`src/rtl/fp32_dot_sequencer.sv`:
```
// Sequences one shared, stateless FP32 MAC through a dot product of LEN_I operand pairs.
// Owns the accumulator; every handshake output is a registered flag.
module fp32_dot_sequencer #(
    parameter int unsigned TIMEOUT = 1024
) (
    input  logic        CLK_I,
    input  logic        RSTL_I,
    input  logic        START_I,
    input  logic [15:0] LEN_I,
    input  logic        ABORT_I,
    output logic        BUSY_O,
    input  logic        IN_VALID_I,
    output logic        IN_READY_O,
    input  logic [31:0] IN_ALPHA_I,
    input  logic [31:0] IN_BRAVO_I,
    output logic [31:0] MAC_ALPHA_O,
    output logic [31:0] MAC_BRAVO_O,
    output logic [31:0] MAC_ACC_O,
    output logic        MAC_VALID_O,
    input  logic        MAC_READY_I,
    input  logic        MAC_VALID_I,
    output logic        MAC_READY_O,
    input  logic [31:0] MAC_DELTA_I,
    output logic        RES_VALID_O,
    input  logic        RES_READY_I,
    output logic [31:0] RES_DATA_O,
    output logic        RES_ERR_O
);

    localparam int unsigned TW = (TIMEOUT > 1) ? $clog2(TIMEOUT) : 1;
    localparam logic [TW-1:0] TLAST = TW'(TIMEOUT - 1);

    typedef enum logic [2:0] {StIdle, StFetch, StIssue, StWait, StDone} state_t;

    state_t        state;
    logic [15:0]   len;
    logic [15:0]   cnt;
    logic [15:0]   cnt_inc;
    logic [31:0]   alpha;
    logic [31:0]   bravo;
    logic [31:0]   acc;
    logic          err;
    logic [TW-1:0] tcnt;
    logic          busy;
    logic          in_ready;
    logic          mac_valid;
    logic          mac_ready;
    logic          res_valid;

    assign cnt_inc = cnt + 16'd1;

    always_ff @(posedge CLK_I or negedge RSTL_I) begin
        if (!RSTL_I) begin
            state     <= StIdle;
            len       <= '0;
            cnt       <= '0;
            alpha     <= '0;
            bravo     <= '0;
            acc       <= '0;
            err       <= 1'b0;
            tcnt      <= '0;
            busy      <= 1'b0;
            in_ready  <= 1'b0;
            mac_valid <= 1'b0;
            mac_ready <= 1'b0;
            res_valid <= 1'b0;
        end else if (ABORT_I) begin
            state     <= StIdle;
            cnt       <= '0;
            acc       <= '0;
            err       <= 1'b0;
            tcnt      <= '0;
            busy      <= 1'b0;
            in_ready  <= 1'b0;
            mac_valid <= 1'b0;
            mac_ready <= 1'b0;
            res_valid <= 1'b0;
        end else begin
            case (state)
                StIdle: begin
                    if (START_I) begin
                        len  <= LEN_I;
                        cnt  <= '0;
                        acc  <= '0;
                        err  <= 1'b0;
                        busy <= 1'b1;
                        if (LEN_I == 16'd0) begin
                            state     <= StDone;
                            res_valid <= 1'b1;
                        end else begin
                            state    <= StFetch;
                            in_ready <= 1'b1;
                        end
                    end
                end
                StFetch: begin
                    if (IN_VALID_I) begin
                        alpha     <= IN_ALPHA_I;
                        bravo     <= IN_BRAVO_I;
                        state     <= StIssue;
                        in_ready  <= 1'b0;
                        mac_valid <= 1'b1;
                    end
                end
                StIssue: begin
                    if (MAC_READY_I) begin
                        state     <= StWait;
                        tcnt      <= '0;
                        mac_valid <= 1'b0;
                        mac_ready <= 1'b1;
                    end
                end
                StWait: begin
                    // A result arriving on the expiry cycle still wins over the timeout.
                    if (MAC_VALID_I) begin
                        acc       <= MAC_DELTA_I;
                        cnt       <= cnt_inc;
                        mac_ready <= 1'b0;
                        if (cnt_inc == len) begin
                            state     <= StDone;
                            res_valid <= 1'b1;
                        end else begin
                            state    <= StFetch;
                            in_ready <= 1'b1;
                        end
                    end else if (tcnt == TLAST) begin
                        err       <= 1'b1;
                        mac_ready <= 1'b0;
                        state     <= StDone;
                        res_valid <= 1'b1;
                    end else begin
                        tcnt <= tcnt + 1'b1;
                    end
                end
                StDone: begin
                    if (RES_READY_I) begin
                        state     <= StIdle;
                        res_valid <= 1'b0;
                        busy      <= 1'b0;
                    end
                end
                default: begin
                    state     <= StIdle;
                    busy      <= 1'b0;
                    in_ready  <= 1'b0;
                    mac_valid <= 1'b0;
                    mac_ready <= 1'b0;
                    res_valid <= 1'b0;
                end
            endcase
        end
    end

    assign BUSY_O      = busy;
    assign IN_READY_O  = in_ready;
    assign MAC_VALID_O = mac_valid;
    assign MAC_READY_O = mac_ready;
    assign RES_VALID_O = res_valid;
    assign MAC_ALPHA_O = alpha;
    assign MAC_BRAVO_O = bravo;
    assign MAC_ACC_O   = acc;
    assign RES_DATA_O  = acc;
    assign RES_ERR_O   = err;

endmodule

```
`config.mk`:
```
export PLATFORM = asap7
export DESIGN_NAME = fp32_dot_sequencer
export DESIGN_NICKNAME = d
export VERILOG_FILES = /design/src/rtl/fp32_dot_sequencer.sv
export SDC_FILE = /design/constraint.sdc
export NUM_CORES = 1
export LEC_CHECK = 0
export BUFFER_PORTS_ARGS = -buffer_cell BUFx2_ASAP7_75t_R
export CORE_UTILIZATION = 30
export CORNER = WC
export DETAILED_ROUTE_END_ITERATION = 10
export GPL_ROUTABILITY_DRIVEN = 0
export SLEW_MARGIN = 20
export SYNTH_ARGS = -nofsm -noshare
export SYNTH_HDL_FRONTEND = slang
export SYNTH_SLANG_ARGS = --single-unit
```
`constraint.sdc`:
```
# times in ps, capacitances in fF
create_clock -name CLK_I -period 620 [get_ports CLK_I]
set_input_delay 62 -clock CLK_I [delete_from_list [all_inputs] [get_ports CLK_I]]
set_output_delay 62 -clock CLK_I [all_outputs]
set_load 2 [all_outputs]
```
======== After elaboration in Yosys (flattened, before gate mapping) ========
Cells that the tools add are included.
Widths: inputs -> output; s select.
word-level totals
  flip-flop bits (word level) ............. 147
cells by class
  add/subtract/negate cells ............... 2
  equal/unequal tests ..................... 24
  multiplexer cells ....................... 54
  bitwise gates (word level) .............. 1
  reductions and logical operators ........ 20
operators by type and width
  kind                   count
  $mux 32                3
  $pmux 32 s2            1
  $mux 16                3
  $mux 10                4
  $ne 3x3->1 const B     11
  $pmux 16 s2            1
  $mux 3                 9
  $mux 1                 25
  $pmux 10 s2            1
  $reduce_and 3->1       6
  $add 16x1->16 const B  1
  $eq 16x16->1           1
  $logic_not 16->1       1
  $pmux 3 s5             1
  $reduce_and 6->1       2
  $add 10x1->10 const B  1
  $eq 10x10->1 const B   1
  $ne 2x1->1 const B     5
  $pmux 1 s3             3
  $reduce_or 3->1        3
  $ne 4x4->1 const B     2
  $pmux 1 s4             2
  $reduce_and 4->1       2
  $eq 3x2->1 const B     2
  other kinds (8)        10

======== Logic depth before layout (Yosys ltp) ========
Gate-level depths: netlist (run 1).
  depth after elaboration ................. 6
  gate-level depth with buffers ........... 9
  depth with buffers taken out ............ 6

======== Worst setup path after synthesis (run 1) ========
Ideal clock, no wire load.
  path kind ............................... reg2reg
  start point ............................. register cnt[4]
  end point ............................... register res_valid, in the netlist RES_VALID_O
  setup time .............................. 34.1 ps
  arrival time ............................ 512.4 ps
  data required time ...................... 585.9 ps
  setup slack ............................. 73.4 ps
  stages on the path, launching flop included .. 8
  path buffers ............................ 1
  clock period less this slack ............ 546.6 ps
  cells stage by stage .................... DFFASRHQNx1 -> OR5x1 -> BUFx6f -> OR3x2 -> XNOR2x2 -> AND5x1 -> AND5x1 -> OA21x2
on the way
  cells in the longest elaborated chain, start to end .. 4
RTL lines
  what                        RTL line  RTL
  from (decl)                 37        logic [15:0] cnt;
  from (signal assigned)      117       cnt <= cnt_inc;
  $add 16x1->16               50        assign cnt_inc = cnt + 16'd1;
  $eq 16x16->1                119       if (cnt_inc == len) begin
  $ne 4x4->1 (no line)        --
  $reduce_and 6->1 (no line)  --
  to (signal assigned)        66        res_valid <= 1'b0;
  to (signal assigned)        121       res_valid <= 1'b1;
  to (signal assigned)        130       res_valid <= 1'b1;
  to (decl)                   48        logic res_valid;
No other way between the ends.
A chain may end at the register's enable or synchronous reset.

======== Final worst setup path (run 1) ========
  start point ............................. register cnt[7]
  end point ............................... register state[2]
on the way
  cells in the longest elaborated chain, start to end .. 6
RTL lines
  what                  RTL line  RTL
  $add 16x1->16         50
  $eq 16x16->1          119
  $mux 3                119
  $mux 3                115       if (MAC_VALID_I) begin
  $pmux 3 s5            79        case (state)
  $mux 3                67        end else if (ABORT_I) begin
  to (signal assigned)  68        state <= StIdle;
  to (signal assigned)  120       state <= StDone;
  to (signal assigned)  123       state <= StFetch;
  to (decl)             35        state_t state;
No other way between the ends.

==> run summary, run 1 <==
Result of the run - finished clean
Wire length after detailed routing - 2924 µm
Area contributors post-synth - DFFASRHQNx1_ASAP7_75t_R 49%, AO21x1_ASAP7_75t_R 7.6%, BUFx2_ASAP7_75t_R 6.9%, NOR2x1_ASAP7_75t_R 6.5%, INVx1_ASAP7_75t_R 4.9%
Portion of total power attributed to combinational logic - 43.8%
ANT nets after route - 0
Final setup violation count - 0
Die outline area - 460.2 µm²
M3 routed WL - 1290 µm
Wire length of the first global-routing pass - 4504 µm
# Post-CTS Setup Buffers - 0
Fraction of the yosys area taken by sequential cells - 49.08%
Pin count of the biggest net entering global routing - 77
H-tree level count - 4
Switching pwr - 347.5 µW
Required time reported for the critical path endpoint - 712 ps
CTS Hold Bufs - 226
Setup repair after global routing missed its margin - false
Clock Tree Buf Depth - 2
Max-cap check violation count - 0
Source-to-sink clock delay at the later pin of the worst-skew pair - 130 ps
Peak supply drop - 0.001753 V
Share of layout cells above drive strength 1 - 44.45%
Cell at the root of the clock tree - BUFx4_ASAP7_75t_R
Most frequent cells in the layout - 498 x BUFx2_ASAP7_75t_R, 147 x DFFASRHQNx1_ASAP7_75t_R, 147 x TIEHIx1_ASAP7_75t_R
Effective utilization at floorplan - 30.55%
Master of the slowest instance on the critical path - DFFASRHQNx1_ASAP7_75t_R
Highest Clock Rate - 1793 MHz
Part of the total power dissipated in sequential elements - 35.3%
Drt drc - 0
Critical path startpoint category - register
Type of the most critical hold path - input pin to register
WL/cell - 1.911 µm
Port Buffer Count - 253
Maximum net fanout on the critical path - 7
Height of the chip - 21.45 µm
Sw frac - 36.46%
Top cell type's share of synthesized area - 49.08%
Critical path type - register to register
Ant diodes - 0
Count of synthesis-stage warnings from yosys - 1
Syn Inst Count - 818
Number of sinks driven by the clock tree - 147
Area added between synthesis and finish - 39.16%
Ratio of routed vias to standard cells - 6.254
Max Transition Viols Final - 0
Ports - 254
Tightest slew margin relative to the limit - 31.00%
Floorplan row count - 71
Iteration count of the initial detailed-routing pass - 4
Mean instance size in the synthesized netlist - 0.1388 µm²
M2 WL - 1157 µm
Summed instance area of the synthesized netlist - 113.5 µm²
Most instantiated flip-flop cell in the synthesis netlist - DFFASRHQNx1_ASAP7_75t_R
Internal cell power - 603.9 µW
Half-perimeter wire length after placement - 2095 µm
Slew at the pin closest to its max-slew limit - 220.8 ps
Ordered cell list for the critical path - OR4x2 > OR3x1 > XOR2x2 > AND5x1 > AND5x1 > OA21x2
Total track usage - 7.634%
Library cell with the largest summed area after synthesis - DFFASRHQNx1_ASAP7_75t_R
CP Data Arrival Time - 649 ps
DRC marker count from the first detailed-route iteration - 239
Number of synthesized register bits - 147
Reported leakage power - 1574 nW
Hold Vio Cnt, Final - 0
Family with the most delay on the worst path - simple AND/OR/NAND/NOR gates
Number of nets at the end of the flow - 1495
Fraction of synthesis flops using an asynchronous set or reset pin - 100.0%
Final worst hold slack - 7.760 ps
Clock-pin transition on the worst setup and hold timing paths - 25 ps
Final cycle utilization of the critical path - 89.98%
Buf+Inv Stages, Crit Path - 0
Kind of capture point of the worst setup path - register
Vias - 9568
CTS tree - done
Number of buffers added by the clock tree synthesis step - 17
Final-layout fill cell count - 1780
Standard cell core area - 371.6 µm²
Die width - 21.45 µm
Count of unique library cells instantiated by Yosys - 38
Min Clock Period, post-route - 557.9 ps
Pwr dens - 6032 nW/µm²
Wire length on M4 - 367 µm
Most repeated library cell on the critical path - AND5x1_ASAP7_75t_R
Power share of the clock group - 21.0%
Most common cell after layout, fill and taps aside - BUFx2_ASAP7_75t_R
Max incr delay on CP - 118 ps
Number of global-route vias before repair - 8585
Congestion Overflow GR - 0
Setup TNS after final layout - 0 ps
Post-Route Skew - 12.79 ps
==> cell usage after synthesis, types with 7 or more instances <==
cell	instances
AND3x1_ASAP7_75t_R	19
OR2x2_ASAP7_75t_R	10
BUFx2_ASAP7_75t_R	108
DFFASRHQNx1_ASAP7_75t_R	147
AND2x2_ASAP7_75t_R	11
NOR2x1_ASAP7_75t_R	85
OR3x1_ASAP7_75t_R	22
NAND2x1_ASAP7_75t_R	27
XNOR2x2_ASAP7_75t_R	15
AO32x1_ASAP7_75t_R	39
OAI21x1_ASAP7_75t_R	14
OR5x1_ASAP7_75t_R	11
OA21x2_ASAP7_75t_R	22
OR4x1_ASAP7_75t_R	7
XOR2x2_ASAP7_75t_R	13
AOI21x1_ASAP7_75t_R	8
INVx1_ASAP7_75t_R	127
AO21x1_ASAP7_75t_R	98
==> through the flow <==
stage	total power, mW	std cells	instance area (µm²)	setup WS (ps)	util [%]
2_1_floorplan	0.6250	964	119.9	73.43	-
6_report	0.9530	1530	158.0	62.13	42.51
5_1_grt	0.9906	1530	158.0	52.76	42.51
3_5_place_dp	0.7349	1271	136.2	69.22	36.66
3_3_place_gp	0.7323	1271	136.2	73.10	36.66
4_1_cts	0.9556	1529	157.9	63.90	42.49
==> sequential cells by signal, indices dropped and copies added (netlist names) <==
name / cells
BUSY_O: 1
IN_READY_O: 1
MAC_ACC_O: 32
MAC_ALPHA_O: 32
MAC_BRAVO_O: 32
MAC_READY_O: 1
MAC_VALID_O: 1
RES_ERR_O: 1
RES_VALID_O: 1
cnt: 16
len: 16
state: 3
tcnt: 10
==> tightest hold or removal path, stage by stage <==
cell and delay (ps):
BUFx2_ASAP7_75t_R 37, AND3x1_ASAP7_75t_R 30, AO21x1_ASAP7_75t_R 26
==> final cells by class <==
class | instances | area (µm²) | share of cell area, %
clock buffers | 19 | 3.645 | 2.307
clock inverters | 13 | 1.458 | 0.9228
tie cells | 147 | 6.430 | 4.070
flip-flops and latches | 147 | 55.72 | 35.27
well taps | 142 | 4.141 | 2.621
inverters | 127 | 5.555 | 3.516
repair buffers | 503 | 37.08 | 23.47
multi-input cells | 432 | 43.96 | 27.82
==> power by group through the flow <==
stage | Combinational, mW | Sequential [mW] | Clock, mW
floorplan | 0.293 | 0.332 | 0
global placement | 0.394 | 0.338 | 0
detailed placement | 0.395 | 0.339 | 0
CTS | 0.416 | 0.336 | 0.204
global route | 0.439 | 0.341 | 0.211
finish | 0.417 | 0.336 | 0.200
==> worst paths after layout <==
kind,from,end,slack [ps],depth (start not counted)
max,cnt[7]$_DFFE_PN0P_,state[2]$_DFFE_PN0P_,62,6
min,START_I,len[14]$_DFFE_PN0P_,8,3
max reg2reg,cnt[7]$_DFFE_PN0P_,state[2]$_DFFE_PN0P_,62,6
min reg2reg,tcnt[2]$_DFFE_PN0P_,tcnt[2]$_DFFE_PN0P_,95,1
max in group asynchronous,RSTL_I,cnt[0]$_DFFE_PN0P_,514,4
min in group asynchronous,RSTL_I,MAC_ALPHA_O[16]$_DFFE_PN0P_,14,4
==> metal layers <==
metal / global-route usage, % / share of wire, % / vias up
M4: 2.568 / 13 / 113
M3: 13.73 / 44 / 683
M6: 0 / 0 / 0
M7: 0 / 0 / -
M1: - / - / 3595
M2: 18.90 / 40 / 5177
M5: 2.532 / 3.7 / 0
==> kinds of logic after synthesis <==
logic type	count (synthesis)	synth area share, %
XOR/XNOR	29	4.109
AND/OR/NAND/NOR	208	16.94
other	1	0.03853
flip-flops	147	49.08
AO/OA/AOI/OAI	195	17.67
buffers and inverters	238	12.16
(Power assumes the default switching activity.)
==> inputs of run 2 (changes only) <==
Settings changed: PLACE_DENSITY set to 0.62.
==> run summary, run 2 (same netlist as run 1, synthesis figures left out) <==
Drt drc - 0 (unchanged)
Area added between synthesis and finish - 39.04% (about the same)
Power share of the clock group - 20.6% (-0.4 points)
Wire length after detailed routing - 2975 µm (+1.7%)
Congestion Overflow GR - 0 (unchanged)
Iteration count of the initial detailed-routing pass - 4 (unchanged)
Reported leakage power - 1573 nW (about the same)
Hold Vio Cnt, Final - 0 (unchanged)
Master of the slowest instance on the critical path - OR5x1_ASAP7_75t_R
Internal cell power - 604.2 µW (about the same)
Switching pwr - 343.7 µW (-1.1%)
Vias - 9651 (+0.87%)
Setup repair after global routing missed its margin - false
Clock-pin transition on the worst setup and hold timing paths - 23 ps (about the same)
Final setup violation count - 0 (unchanged)
Highest Clock Rate - 1760 MHz (-1.8%)
Final cycle utilization of the critical path - 91.64% (+1.7 points)
Wire length on M4 - 425 µm (+16%)
Type of the most critical hold path - input pin to register
Port Buffer Count - 253 (unchanged)
CP Data Arrival Time - 662 ps (+12 ps)
Area of the multi-input gates - 43.96 µm² (unchanged)
Ports - 254 (unchanged)
Max incr delay on CP - 96 ps (-22 ps)
Required time reported for the critical path endpoint - 713 ps (+2 ps)
Family with the most delay on the worst path - simple AND/OR/NAND/NOR gates
WL/cell - 1.947 µm (+1.9%)
Storage cell area - 55.72 µm² (unchanged)
M2 WL - 1118 µm (-3.4%)
Die width - 21.45 µm (unchanged)
Pin count of the biggest net entering global routing - 65 (-16%)
Maximum net fanout on the critical path - 6 (-1)
Critical path startpoint category - register
Number of sinks driven by the clock tree - 147 (unchanged)
Floorplan row count - 71 (unchanged)
Part of the total power dissipated in sequential elements - 35.6% (+0.3 points)
Internal reg-to-reg setup slack - 52 ps (-10 ps)
Ordered cell list for the critical path - BUFx2 > OR5x1 > OR3x2 > XNOR2x2 > AND5x1 > AND5x1 > OA21x2
Pwr dens - 6015 nW/µm² (-0.29%)
Height of the chip - 21.45 µm (unchanged)
Non-filler cells, final - 1528 (-0.13%)
Sw frac - 36.19% (-0.27 points)
Max Transition Viols Final - 0 (unchanged)
Most common cell after layout, fill and taps aside - BUFx2_ASAP7_75t_R
Wire length of the first global-routing pass - 4573 µm (+1.5%)
Most repeated library cell on the critical path - AND5x1_ASAP7_75t_R
Result of the run - finished clean
Share of layout cells above drive strength 1 - 44.37% (-0.080 points)
Number of placed instances, taps included - 1269 (-0.16%)
Clock Tree Buf Depth - 2 (unchanged)
Source-to-sink clock delay at the later pin of the worst-skew pair - 127 ps (-4 ps)
Slew at the pin closest to its max-slew limit - 206.4 ps (-14.42 ps)
CTS tree - done
Kind of capture point of the worst setup path - register
Effective utilization at floorplan - 30.55% (unchanged)
Ratio of routed vias to standard cells - 6.316 (+1.0%)
Ant diodes - 0 (unchanged)
DRC marker count from the first detailed-route iteration - 232 (-2.9%)
Portion of total power attributed to combinational logic - 43.8% (about the same)
Setup TNS after final layout - 0 ps (unchanged)
Most frequent cells in the layout - 497 x BUFx2_ASAP7_75t_R, 147 x DFFASRHQNx1_ASAP7_75t_R, 147 x TIEHIx1_ASAP7_75t_R
Number of buffers added by the clock tree synthesis step - 17 (unchanged)
Number of nets at the end of the flow - 1495 (unchanged)
Tightest slew margin relative to the limit - 35.51% (+4.5 points)
Post-Route Skew - 7.562 ps (-5.223 ps)
Final-layout fill cell count - 1708 (-4.0%)
Buf+Inv Stages, Crit Path - 1 (+1)
Max-cap check violation count - 0 (unchanged)
Half-perimeter wire length after placement - 2070 µm (-1.2%)
Cell at the root of the clock tree - BUFx4_ASAP7_75t_R
H-tree level count - 4 (unchanged)
M3 routed WL - 1325 µm (+2.7%)
Total track usage - 7.744% (+0.11 points)
CTS Hold Bufs - 228 (+0.88%)
Peak supply drop - 0.002151 V (+23%)
Die outline area - 460.2 µm² (unchanged)
# Post-CTS Setup Buffers - 0 (unchanged)
ANT nets after route - 0 (unchanged)
Power after layout - 949.5 µW (-0.37%)
Min Clock Period, post-route - 568.2 ps (+10.30 ps)
Number of global-route vias before repair - 8887 (+3.5%)
Critical path type - register to register
Standard cell core area - 371.6 µm² (unchanged)
run 2: cell count changes in the layout (fill, tap and decap cells not counted), sizes merged:
cell and delta:
INV -3, BUF +1
run 2: routing by layer:
metal	vias up	global-route usage (%)	share of wire [%]
M5	0	2.391	3.5
M1	3593	-	-
M6	0	0	0
M4	109	2.933	14
M7	-	0	0
M3	740	14.31	45
M2	5209	18.55	38
run 2: cell type report:
class / count / share of cell area, %
multi-input cells: 432 / 27.85
repair buffers: 503 / 23.50
flip-flops and latches: 147 / 35.30
clock inverters: 10 / 0.7204
clock buffers: 20 / 2.420
well taps: 142 / 2.623
tie cells: 147 / 4.073
inverters: 127 / 3.519
run 2: path summary, 6_finish.rpt:
check | start | to | cells past startpoint
min in group asynchronous | RSTL_I | cnt[6]$_DFFE_PN0P_ | 5
min reg2reg | tcnt[2]$_DFFE_PN0P_ | tcnt[2]$_DFFE_PN0P_ | 1
min | ABORT_I | state[1]$_DFFE_PN0P_ | 4
max reg2reg | cnt[2]$_DFFE_PN0P_ | state[2]$_DFFE_PN0P_ | 7
max | cnt[2]$_DFFE_PN0P_ | state[2]$_DFFE_PN0P_ | 7
max in group asynchronous | RSTL_I | MAC_ACC_O[2]$_DFFE_PN0P_ | 5
run 2: through the flow:
stage / area (µm²) / util (%) / setup WS (ps) / hold slack, ps
final: 157.9 / 42.48 / 51.83 / 10.11
after global routing: 157.9 / 42.48 / 37.66 / 0.1381
after CTS: 157.8 / 42.46 / 52.77 / 0.3121
after detailed placement: 136.1 / 36.62 / 59.05 / 96.22
after global placement: 136.1 / 36.62 / 64.02 / 95.52
after floorplan: 119.9 / - / 73.43 / 33.75
run 2: tightest hold or removal path, stage by stage:
cell,delay [ps]
BUFx2_ASAP7_75t_R,26
OR3x1_ASAP7_75t_R,29
AND2x2_ASAP7_75t_R,31
AOI21x1_ASAP7_75t_R,11
run 2: power by group through the flow:
| stage | clock, mW | combinational (mW) | sequential (mW) |
|---|---|---|---|
| after detailed placement | 0 | 0.392 | 0.341 |
| after CTS | 0.201 | 0.413 | 0.337 |
| after global placement | 0 | 0.390 | 0.340 |
| after global routing | 0.209 | 0.435 | 0.342 |
| after floorplan | 0 | 0.293 | 0.332 |
| final | 0.196 | 0.416 | 0.338 |
==> inputs of run 3 (changes only) <==
Settings changed: CORE_UTILIZATION 30 to 48, PLACE_DENSITY 0.62 to 0.85.
==> run summary, run 3 (same netlist as run 1, synthesis figures left out) <==
Reported leakage power - 1568 nW (-0.33%)
Slew at the pin closest to its max-slew limit - 202.3 ps (-4.091 ps)
Peak supply drop - 0.003195 V (+49%)
Power share of the clock group - 21.1% (+0.5 points)
Internal cell power - 602.9 µW (-0.22%)
Source-to-sink clock delay at the later pin of the worst-skew pair - 125 ps (about the same)
Clock Tree Buf Depth - 2 (unchanged)
Kind of capture point of the worst setup path - register
Startpoint of the most critical hold path - ABORT_I
Hold Vio Cnt, Final - 0 (unchanged)
Drt drc - 0 (unchanged)
Clock-pin transition on the worst setup and hold timing paths - 26 ps (+2 ps)
Share of layout cells above drive strength 1 - 44.21% (-0.16 points)
Wire length of the first global-routing pass - 5006 µm (+9.5%)
Power after layout - 974.6 µW (+2.7%)
Critical path startpoint category - register
Portion of total power attributed to combinational logic - 43.9% (about the same)
Non-filler cells, final - 1494 (-2.2%)
Final setup violation count - 0 (unchanged)
Congestion Overflow GR - 0 (unchanged)
Max Transition Viols Final - 0 (unchanged)
M2 WL - 951 µm (-15%)
Maximum net fanout on the critical path - 8 (+2)
Reg2Reg Depth - 7 (unchanged)
Most frequent cells in the layout - 491 x BUFx2_ASAP7_75t_R, 147 x DFFASRHQNx1_ASAP7_75t_R, 147 x TIEHIx1_ASAP7_75t_R
Pin count of the biggest net entering global routing - 53 (-18%)
Number of sinks driven by the clock tree - 147 (unchanged)
Wire length after detailed routing - 3318 µm (+12%)
H-tree level count - 4 (unchanged)
Result of the run - finished clean
Post-Route Skew - 8.625 ps (+1.063 ps)
Pwr dens - 6184 nW/µm² (+2.8%)
Worst hold path cell count - 4 (unchanged)
Iteration count of the initial detailed-routing pass - 4 (unchanged)
Type of the most critical hold path - input pin to register
Internal reg-to-reg setup slack - 44 ps (-8 ps)
Storage cell area - 55.72 µm² (unchanged)
WL/cell - 2.221 µm (+14%)
Sw frac - 37.98% (+1.8 points)
Number of placed instances, taps included - 1236 (-2.6%)
Ant diodes - 0 (unchanged)
Ports - 254 (unchanged)
Part of the total power dissipated in sequential elements - 35.0% (-0.6 points)
Setup TNS after final layout - 0 ps (unchanged)
Wire length on M4 - 482 µm (+13%)
DRC marker count from the first detailed-route iteration - 290 (+25%)
Setup repair after global routing missed its margin - false
CP Data Arrival Time - 689 ps (+27 ps)
Number of buffers added by the clock tree synthesis step - 17 (unchanged)
Ratio of routed vias to standard cells - 6.855 (+8.5%)
Worst r2r dst - state[0]$_DFFE_PN0P_
Sink of the worst hold path - state[1]$_DFFE_PN0P_
Switching pwr - 370.2 µW (+7.7%)
Number of global-route vias before repair - 9472 (+6.6%)
Final cycle utilization of the critical path - 92.98% (+1.3 points)
Number of nets at the end of the flow - 1490 (-0.33%)
Standard cell core area - 231.9 µm² (-38%)
Tightest slew margin relative to the limit - 36.79% (+1.3 points)
Cell at the root of the clock tree - BUFx4_ASAP7_75t_R
ANT nets after route - 0 (unchanged)
Final-layout fill cell count - 959 (-44%)
Height of the chip - 17.38 µm (-19%)
Min Clock Period, post-route - 576.5 ps (+8.313 ps)
M3 routed WL - 1719 µm (+30%)
Vias - 10240 (+6.1%)
CTS Hold Bufs - 226 (-0.88%)
Area added between synthesis and finish - 38.82%
Floorplan row count - 56 (-21%)
Highest Clock Rate - 1735 MHz (-1.4%)
Max-cap check violation count - 0 (unchanged)
Half-perimeter wire length after placement - 1949 µm (-5.8%)
Most common cell after layout, fill and taps aside - BUFx2_ASAP7_75t_R
Required time reported for the critical path endpoint - 732 ps (+19 ps)
Area of the multi-input gates - 43.96 µm² (unchanged)
# Post-CTS Setup Buffers - 0 (unchanged)
CTS tree - done
Crit Reg-Reg Startpoint - cnt[3]$_DFFE_PN0P_
Total track usage - 13.07% (+5.3 points)
Effective utilization at floorplan - 48.96% (+18 points)
Die outline area - 302.0 µm² (-34%)
Die width - 17.38 µm (-19%)
Critical path type - register to register
Port Buffer Count - 253 (unchanged)
-- run 3: cell count changes in the layout (fill, tap and decap cells not counted), sizes merged --
cell     before  now
CKINVDC       1    5
BUF         523  516
INV         136  135
-- run 3: metrics by stage --
stage / util [%] / hold slack (ps) / setup WS [ps] / cell area [µm²]
floorplan: - / 33.75 / 73.43 / 119.9
global placement: 58.20 / 93.20 / 61.96 / 135.0
detailed placement: 58.20 / 95.99 / 58.00 / 135.0
CTS: 67.94 / 1.645 / 47.57 / 157.5
global route: 67.97 / 0.2140 / 36.37 / 157.6
finish: 67.97 / 7.989 / 43.52 / 157.6
-- run 3: worst max-delay path by stage --
stage	startpoint	to	slack [ps]	depth (start not counted)
2_1_floorplan	cnt[4]$_DFFE_PN0P_	RES_VALID_O$_DFFE_PN0P_	73	7
3_3_place_gp	cnt[1]$_DFFE_PN0P_	state[2]$_DFFE_PN0P_	62	6
3_5_place_dp	cnt[1]$_DFFE_PN0P_	state[2]$_DFFE_PN0P_	58	6
4_1_cts	cnt[1]$_DFFE_PN0P_	state[0]$_DFFE_PN0P_	48	7
5_1_grt	cnt[3]$_DFFE_PN0P_	state[0]$_DFFE_PN0P_	36	7
6_report	cnt[3]$_DFFE_PN0P_	state[0]$_DFFE_PN0P_	44	7
-- run 3: power by group through the flow --
| stage | Combinational, mW | Sequential [mW] | Clock (mW) |
|---|---|---|---|
| global route | 0.443 | 0.344 | 0.214 |
| detailed placement | 0.392 | 0.339 | 0 |
| global placement | 0.387 | 0.337 | 0 |
| finish | 0.428 | 0.341 | 0.206 |
| floorplan | 0.293 | 0.332 | 0 |
| CTS | 0.413 | 0.335 | 0.205 |
-- run 3: area by class of cell --
type                    count  share of cell area, %
multi-input cells         432                  27.89
well taps                 112                  2.072
tie cells                 147                  4.080
clock buffers              18                  2.266
inverters                 127                  3.525
flip-flops and latches    147                  35.36
repair buffers            498                  23.27
clock inverters            13                  1.545
-- run 3: metal layers --
layer,global-route usage (%),part of all wire [%]
M7,0.1319,0.18
M6,0.1867,0.24
M5,3.973,4.5
M4,4.333,15
M3,28.82,52
M2,26.28,29
-- run 3: critical path, stage by stage (launching register included) --
cell                     delay, ps
DFFASRHQNx1_ASAP7_75t_R        117
OR4x1_ASAP7_75t_R               98
BUFx2_ASAP7_75t_R               58
XNOR2x2_ASAP7_75t_R             50
OR3x2_ASAP7_75t_R               50
OR5x1_ASAP7_75t_R               74
OR5x1_ASAP7_75t_R               75
AO21x2_ASAP7_75t_R              40
